==> src/rtl/mpe_ctrl.sv <==
// mpe_ctrl: batch sequencer feeding one mpe crossover/mutation PE.
// Define MPE_CTRL_PERF_EN to add a saturating busy-cycle counter.
module mpe_ctrl #(
  parameter int WORD_SZ = 64,
  parameter int GENE_SZ = 64,
  parameter int CNT_SZ  = 16
) (
  input  logic               clk,
  input  logic               rst,
  input  logic               start,
  input  logic               abort,
  input  logic [WORD_SZ-1:0] cfg_word,
  input  logic [7:0]         cfg_id,
  input  logic [CNT_SZ-1:0]  num_pairs,
  input  logic               pair_valid,
  output logic               pair_ready,
  input  logic [GENE_SZ-1:0] pair_gene1,
  input  logic [GENE_SZ-1:0] pair_gene2,
  input  logic [WORD_SZ-1:0] rnd_in,
  output logic               rnd_req,
  output logic               mpe_setup,
  output logic [WORD_SZ-1:0] mpe_data1,
  output logic [WORD_SZ-1:0] mpe_data2,
  output logic [WORD_SZ-1:0] mpe_rnd,
  input  logic [GENE_SZ-1:0] mpe_child,
  output logic               child_valid,
  input  logic               child_ready,
  output logic [GENE_SZ-1:0] child_gene,
  output logic               busy,
  output logic               done,
  output logic [CNT_SZ-1:0]  child_cnt,
  output logic [31:0]        perf_cycles
);

  typedef enum logic [2:0] {
    S_IDLE, S_SETUP, S_FETCH, S_HOLD,
    S_CAPT, S_OUT, S_DONE
  } state_t;

  state_t             r_state, w_next;
  logic [1:0]         r_hold;
  logic [CNT_SZ-1:0]  r_num, r_cnt, w_cnt_inc;
  logic [WORD_SZ-1:0] r_cfg_word, r_d1, r_d2, r_rnd;
  logic [7:0]         r_cfg_id;
  logic [GENE_SZ-1:0] r_child;
  logic               r_zdone;
  logic               w_go, w_zero, w_fire, w_take;

  assign w_go      = (r_state == S_IDLE) && start && !abort
                     && (num_pairs != '0);
  assign w_zero    = (r_state == S_IDLE) && start && !abort
                     && (num_pairs == '0);
  assign w_fire    = pair_valid && pair_ready;
  assign w_take    = child_valid && child_ready;
  assign w_cnt_inc = r_cnt + CNT_SZ'(1);

  always_ff @(posedge clk or negedge rst) begin
    if (!rst) r_state <= S_IDLE;
    else      r_state <= w_next;
  end

  always_comb begin
    w_next      = r_state;
    pair_ready  = 1'b0;
    mpe_setup   = 1'b0;
    child_valid = 1'b0;
    unique case (r_state)
      S_IDLE:  if (w_go) w_next = S_SETUP;
      S_SETUP: begin
        mpe_setup = 1'b1;
        w_next    = S_FETCH;
      end
      S_FETCH: begin
        pair_ready = !abort;
        if (pair_valid) w_next = S_HOLD;
      end
      S_HOLD:  if (r_hold == 2'd2) w_next = S_CAPT;
      S_CAPT:  w_next = S_OUT;
      S_OUT: begin
        child_valid = !abort;
        if (child_ready)
          w_next = (w_cnt_inc == r_num) ? S_DONE : S_FETCH;
      end
      S_DONE:  w_next = S_IDLE;
      default: w_next = S_IDLE;
    endcase
    // abort wins over every other transition
    if (abort && r_state != S_IDLE) w_next = S_IDLE;
  end

  always_ff @(posedge clk or negedge rst) begin
    if (!rst) begin
      r_hold     <= '0;
      r_num      <= '0;
      r_cnt      <= '0;
      r_cfg_word <= '0;
      r_cfg_id   <= '0;
      r_d1       <= '0;
      r_d2       <= '0;
      r_rnd      <= '0;
      r_child    <= '0;
      r_zdone    <= 1'b0;
    end else begin
      r_zdone <= w_zero;
      r_hold  <= (r_state == S_HOLD) ? r_hold + 2'd1 : 2'd0;
      if (w_go) begin
        r_num      <= num_pairs;
        r_cfg_word <= cfg_word;
        r_cfg_id   <= cfg_id;
        r_cnt      <= '0;
      end
      if (w_fire) begin
        r_d1  <= WORD_SZ'(pair_gene1);
        r_d2  <= WORD_SZ'(pair_gene2);
        r_rnd <= rnd_in;
      end
      if (r_state == S_CAPT) r_child <= mpe_child;
      if (w_take) r_cnt <= w_cnt_inc;
    end
  end

  // cfg is muxed in only during SETUP so the last pair survives it
  assign mpe_data1  = mpe_setup ? r_cfg_word : r_d1;
  assign mpe_data2  = mpe_setup ? {{(WORD_SZ-8){1'b0}}, r_cfg_id}
                                : r_d2;
  assign mpe_rnd    = r_rnd;
  assign rnd_req    = w_fire;
  assign child_gene = r_child;
  assign child_cnt  = r_cnt;
  assign busy       = (r_state != S_IDLE);
  assign done       = (r_state == S_DONE) || r_zdone;

`ifdef MPE_CTRL_PERF_EN
  logic [31:0] r_perf;
  always_ff @(posedge clk or negedge rst) begin
    if (!rst)                      r_perf <= '0;
    else if (w_go)                 r_perf <= '0;
    else if (busy && r_perf != '1) r_perf <= r_perf + 32'd1;
  end
  assign perf_cycles = r_perf;
`else
  assign perf_cycles = '0;
`endif

endmodule
==> config.mk <==
export PLATFORM = ihp-sg13g2
export DESIGN_NAME = mpe_ctrl
export DESIGN_NICKNAME = d
export VERILOG_FILES = /design/src/rtl/mpe_ctrl.sv
export SDC_FILE = /design/constraint.sdc
export NUM_CORES = 1
export LEC_CHECK = 0
export ABC_AREA = 0
export CORE_MARGIN = 20
export CORE_UTILIZATION = 60
export CTS_BUF_LIST = sg13g2_buf_2
export DETAILED_ROUTE_END_ITERATION = 7
export DONT_BUFFER_PORTS = 1
export HOLD_SLACK_MARGIN = 0.08
export PLACE_DENSITY = 0.8
export REMOVE_ABC_BUFFERS = 1
export SLEW_MARGIN = 20
export SYNTH_ARGS = -nofsm -noshare
export SYNTH_HDL_FRONTEND = slang
export SYNTH_SLANG_ARGS = --single-unit
==> constraint.sdc <==
create_clock -name clk -period 2.3 [get_ports clk]
set_input_delay 0.23 -clock clk [delete_from_list [all_inputs] [get_ports clk]]
set_output_delay 0.23 -clock clk [all_outputs]
set_load 0.005 [all_outputs]
==> impl_metrics.yaml, run 1 <==
critical_path:
  slowest_delay_ps: 280
  crit_top_cell: "buf_1"
  setup.worst_path.start_class: "flip-flop"
  crit_chain: "buf_1 > nor3_2 > buf_8 > buf_2 > buf_1 > mux2_1"
  arrival_ps: 1880
  endpoint_kind: "output port"
  setup.worst_path.start: "r_state[2]"
  required_ps: 2070
  r2r-start: "r_state[2]"
  path_max_fanout: 8
  cpMaxStageDelayCell: "buf_1"
  crit_type: "reg2out"
global_route:
  grt_pass1_wl_mm: 108
  overflow: 0
  grt_pass1_vias: 11579
  grt_max_degree: 367
  antenna_found_initial: 1
  grt_usage_pct: 14.3
place:
  dp_hpwl_mm: 51.4
  placed_cell_area_mm2: 0.0291
  place.gp.congestion: 0.653
  port_buffers: 0
clock_network:
  cts_setup_buffers: 0
  cts_made_buffers: 98
  cts_tree: "done"
  clk_root_buffer_cell: "buf_2"
  clk_pin_slew_ps: 80
  cts_sinks: 366
  htree_levels: 4
  cts_buffer_depth: 3
  insertion_delay_ps: 540
sta:
  tightest_slew_ps: 628
  post-route-period-util_pct: 91.6
  whs_ps: -112
  rsz0062_at_grt: "false"
  slew_viol_final: 0
  drv_fanout: 3
  relSlewSlack_pct: 75.0
  finalSetupViolations: 0
  post-route-min-period_ps: 2110
  finalClockSkew_ps: 53.6
  hold_viol: 11
  fmax_mhz: 475
  setup-tns-final_ps: 0
finish:
  n_antenna_cell: 0
  fin_area_mm2: 0.0362
  syn2layout_area_growth_pct: 22.9
  nets: 1982
  layout-drive-gt1-share_pct: 8.49
power_and_ir_drop:
  p_seq_share_pct: 63.6
  power_leakage_nw: 1110
  power.internal_w: 0.0166
  ir_drop_mv: 12.3
  power.switching_w: 0.00573
  p_comb_share_pct: 23.8
  swShare_pct: 25.6
  power_density_mw_per_mm2: 619
  clock_power_share_pct: 12.6
synthesis:
  yosysTopAreaCellShare_pct: 60.9
  synthTopCellsByCount: "mux2_1, dfrbpq_1, nor2b_1"
  synth_area_leaders: "dfrbpq_1, mux2_1, buf_8"
  yosysMostFrequentCell: "mux2_1"
  yosysSeqAreaShare_pct: 60.9
  syn_area_per_cell_um2: 25.4
  syn_inst: 1159
  synth_largest_area_cell: "dfrbpq_1"
  synthesis.area_mm2: 0.0294
  ys.flop_type: "dfrbpq_1"
  ys_warn_count: 1
  ys_types: 32
  ys_seq_elements: 366
die:
  die_h_um: 261
  rows: 57
  die-area_mm2: 0.0684
  io-pin-count: 660
  die_x_um: 261
  tapCellCount: 0
  coreArea_mm2: 0.0477
  start_util_pct: 61.7
detailed_routing:
  wl_per_cell_um: 52.1
  wirelength_mm: 87.8
  dr.pass1.iters: 6
  drtIter0Drc: 1089
  ant_nets: 0
  viasPerCell: 7.33
  via_count: 12351
  drc: 0
min_path:
  hold_path.class: "in2async"
outcome:
  violations: "negative hold slack, max-fanout violations"
  outcome: "complete, but fails checks"
flow_run:
  maxCapViolCount: 0
[flip-flops by register name, indices dropped and copies added, names as in the netlist]
name and flops:
r_hold 2, r_d1 64, r_cfg_id 8, r_zdone 1
r_state 3, mpe_rnd 64, r_d2 64, r_num 16
child_gene 64, child_cnt 16, r_cfg_word 64
[cells in the final DEF (no fill, tap or decap), types with 9 or more instances in the layout]
cell           count
buf_1             81
nand2_1           20
tielo             32
mux2_1           419
nand4_1            9
inv_1             43
buf_2            126
a21oi_1           11
o21ai_1           35
dfrbpq_1         366
dlygate4sd3_1    354
nor2_1            22
nand3_1           11
xnor2_1           11
nor2b_1           62
nand2b_1          14
[metrics by stage]
stage | total power (W) | setup WS [ps] | util (%) | cells
finish | 0.0224 | 193 | 75.8 | 1685
global route | 0.0231 | 10.8 | 75.8 | 1685
CTS | 0.0213 | 78.1 | 72.8 | 1598
detailed placement | 0.0185 | 455 | 61.0 | 1178
global placement | 0.0184 | 532 | 61.0 | 1178
floorplan | 0.0178 | -3750 | - | 1076
[cell families (layout without fill, tap and decap cells)]
kind of cell | count (synthesis) | in the layout | share of synthesized area [%]
other cells | 1 | 32 | 0.0247
xor+xnor | 14 | 14 | 0.691
flops | 366 | 366 | 60.9
simple gates | 181 | 181 | 5.74
compound gates | 57 | 57 | 1.89
buf+inv | 121 | 616 | 4.87
mux | 419 | 419 | 25.8
[routing by layer]
| layer | wire length, µm | GRT usage, % | up-vias |
|---|---|---|---|
| Metal4 | 5130 | 0.214 | 12 |
| Metal2 | 44100 | 35.1 | 6423 |
| Metal3 | 38500 | 23.1 | 641 |
| Metal1 | - | - | 5275 |
| Metal5 | 58 | 0 | - |
[power groups by stage]
| stage | Sequential [W] | Clock (W) | Combinational, W |
|---|---|---|---|
| after floorplan | 0.0134 | 0 | 0.00438 |
| after global placement | 0.0140 | 0 | 0.00434 |
| after detailed placement | 0.0140 | 0 | 0.00449 |
| after CTS | 0.0140 | 0.00254 | 0.00477 |
| after global routing | 0.0144 | 0.00302 | 0.00561 |
| final | 0.0142 | 0.00282 | 0.00533 |
[final cells by class]
class | instances | area, µm²
fill | 1459 | 11500
tie | 32 | 232
timing repair buffer | 456 | 6630
multi-input combinational | 671 | 10100
clock buffer | 113 | 1030
clock inverter | 40 | 229
sequential | 366 | 17900
inverter | 7 | 38.1
[worst paths after layout]
path / to / slack, ps / cells past startpoint
max: mpe_data1[19] / 190 / 6
min: mpe_rnd[25] / -110 / 0
max reg2reg: child_cnt[7] / 390 / 9
min reg2reg: r_hold[0] / 290 / 1
max in group asynchronous: r_d2[28] / 1700 / 1
min in group clk: child_cnt[2] / 140 / 5
[repair_timing]
| action | CTS | global route |
|---|---|---|
| hold buffers | 267 | 87 |
| setup endpoints to repair | 0 | 54 |
| hold endpoints to repair | 376 | 94 |
| resized for setup | 0 | 4 |
[critical path, delay by kind of cell, from the launching register on]
family	cells	cell delay, ps
and+or+nand+nor	1	140
buffers and inverters	4	720
muxes	1	260
DFF	1	240
Note: power is estimated with default switching activity, not from simulation.
==> run 2, diff against run 1 <==
--- a/config.mk
+++ b/config.mk
@@ -6,7 +6,7 @@
 export NUM_CORES = 1
 export LEC_CHECK = 0
 export ABC_AREA = 0
-export CORE_MARGIN = 20
+export CORE_ASPECT_RATIO = 0.7
 export CORE_UTILIZATION = 60
 export CTS_BUF_LIST = sg13g2_buf_2
 export DETAILED_ROUTE_END_ITERATION = 7
==> impl_metrics.yaml, run 2 (synthesized netlist as in run 1, its figures left out) <==
die:
  coreArea_mm2: 0.0479
  rows: 48
  start_util_pct: 61.4
  die-area_mm2: 0.0660
  die_h_um: 220
  die_x_um: 300
  io-pin-count: 660
  tapCellCount: 0
sta:
  slew_viol_final: 0
  post-route-period-util_pct: 91.3
  finalSetupViolations: 0
  setup_slack_ps: 199
  post-route-min-period_ps: 2100
  tightest_slew_ps: 469
  drv_fanout: 2
  fmax_mhz: 476
  whs_ps: -59.6
  relSlewSlack_pct: 81.3
  finalClockSkew_ps: 61.0
  hold_viol: 24
outcome:
  violations: "negative hold slack, max-fanout violations"
  outcome: "complete, but fails checks"
finish:
  fin_area_mm2: 0.0359
  fin_cells: 1651
  fillerInstances: 1552
  nets: 1975
  n_antenna_cell: 0
  layout_common_cells: "mux2_1, dfrbpq_1, dlygate4sd3_1, buf_2, buf_1"
  layout_commonest_cell: "mux2_1"
  layout-drive-gt1-share_pct: 7.69
  syn2layout_area_growth_pct: 21.9
critical_path:
  setup.worst_path.start: "r_state[0]"
  r2r-start: "r_state[2]"
  path_max_fanout: 8
  required_ps: 2070
  setup.worst_path.start_class: "flip-flop"
  crit_type: "reg2out"
  arrival_ps: 1870
  endpoint_kind: "output port"
clock_network:
  cts_made_buffers: 94
  cts_buffer_depth: 3
  htree_levels: 4
  clk_root_buffer_cell: "buf_2"
  clk_pin_slew_ps: 80
  cts_setup_buffers: 0
  cts_tree: "done"
  cts_sinks: 366
  insertion_delay_ps: 530
detailed_routing:
  drtIter0Drc: 863
  viasPerCell: 7.22
  wl_metal3_mm: 34.4
  wl_per_cell_um: 49.3
  via_count: 11917
  drc: 0
  drt-metal2-wl_mm: 43.5
  wl_metal4_mm: 3.26
  wirelength_mm: 81.4
  dr.pass1.iters: 5
  ant_nets: 0
global_route:
  grt_usage_pct: 13.8
  grt_pass1_vias: 11492
  grt_pass1_wl_mm: 102
  antenna_found_initial: 1
  grt_max_degree: 367
  overflow: 0
power_and_ir_drop:
  power_density_mw_per_mm2: 611
  ir_drop_mv: 12.3
  power_leakage_nw: 1120
place:
  dp_hpwl_mm: 50.1
  placed_cell_area_mm2: 0.0290
  place_inst: 1176
  port_buffers: 0
  place_ws_ps: 561
  place.gp.congestion: 0.669
flow_run:
  maxCapViolCount: 0
min_path:
  hold_path.class: "in2async"
[run 2: timing repair]
action / 4_1_cts / 5_1_grt
hold buffers: 260 / 93
endpoints found under the setup margin: 0 / 89
hold endpoints to repair: 451 / 154
gates resized for setup: 0 / 11
[run 2: final cells by class]
class	count	area [µm²]	area share, %
Sequential cell	366	17900	50.0
Multi-Input combinational cell	671	10100	28.0
Timing Repair Buffer	453	6580	18.4
Clock buffer	97	880	2.45
Tie cell	32	232	0.648
Clock inverter	25	143	0.400
Inverter	7	38.1	0.106
[run 2: path summary, 6_finish.rpt]
check	endpoint	slack, ps	depth (start not counted)
max in group asynchronous	r_d2[25]	1770	2
min in group clk	child_cnt[2]	200	5
max	mpe_data1[4]	200	7
max reg2reg	r_state[0]	320	9
min reg2reg	r_hold[0]	290	1
min	mpe_rnd[13]	-60	0
[run 2: power breakdown]
part | internal, W | total, W | switching [W]
clock | 0.000866 | 0.00253 | 0.00166
sequential | 0.0126 | 0.0142 | 0.00161
combinational | 0.00305 | 0.00518 | 0.00213
total | 0.0165 | 0.0219 | 0.00540
[run 2: per-stage QoR]
step	total power, W	setup TNS [ps]	util (%)
after floorplan	0.0178	-872970	-
after global placement	0.0183	0	60.6
after detailed placement	0.0185	0	60.6
after CTS	0.0210	0	71.6
after global routing	0.0226	-24.7	74.9
final	0.0219	0	74.9
[run 2: worst max-delay path, stage by stage (launching register included)]
cell,delay [ps]
dfrbpq_1,220
buf_2,140
inv_1,70
nor3_1,150
buf_2,180
buf_1,200
buf_1,210
mux2_1,220
[run 2: routing by layer]
metal   up-vias  part of all wire (%)  GRT usage (%)
Metal1     5229                     -              -
Metal2     6184                    53           34.2
Metal3      496                    42           22.0
Metal4        8                   4.0          0.189
Metal5        -                  0.18              0
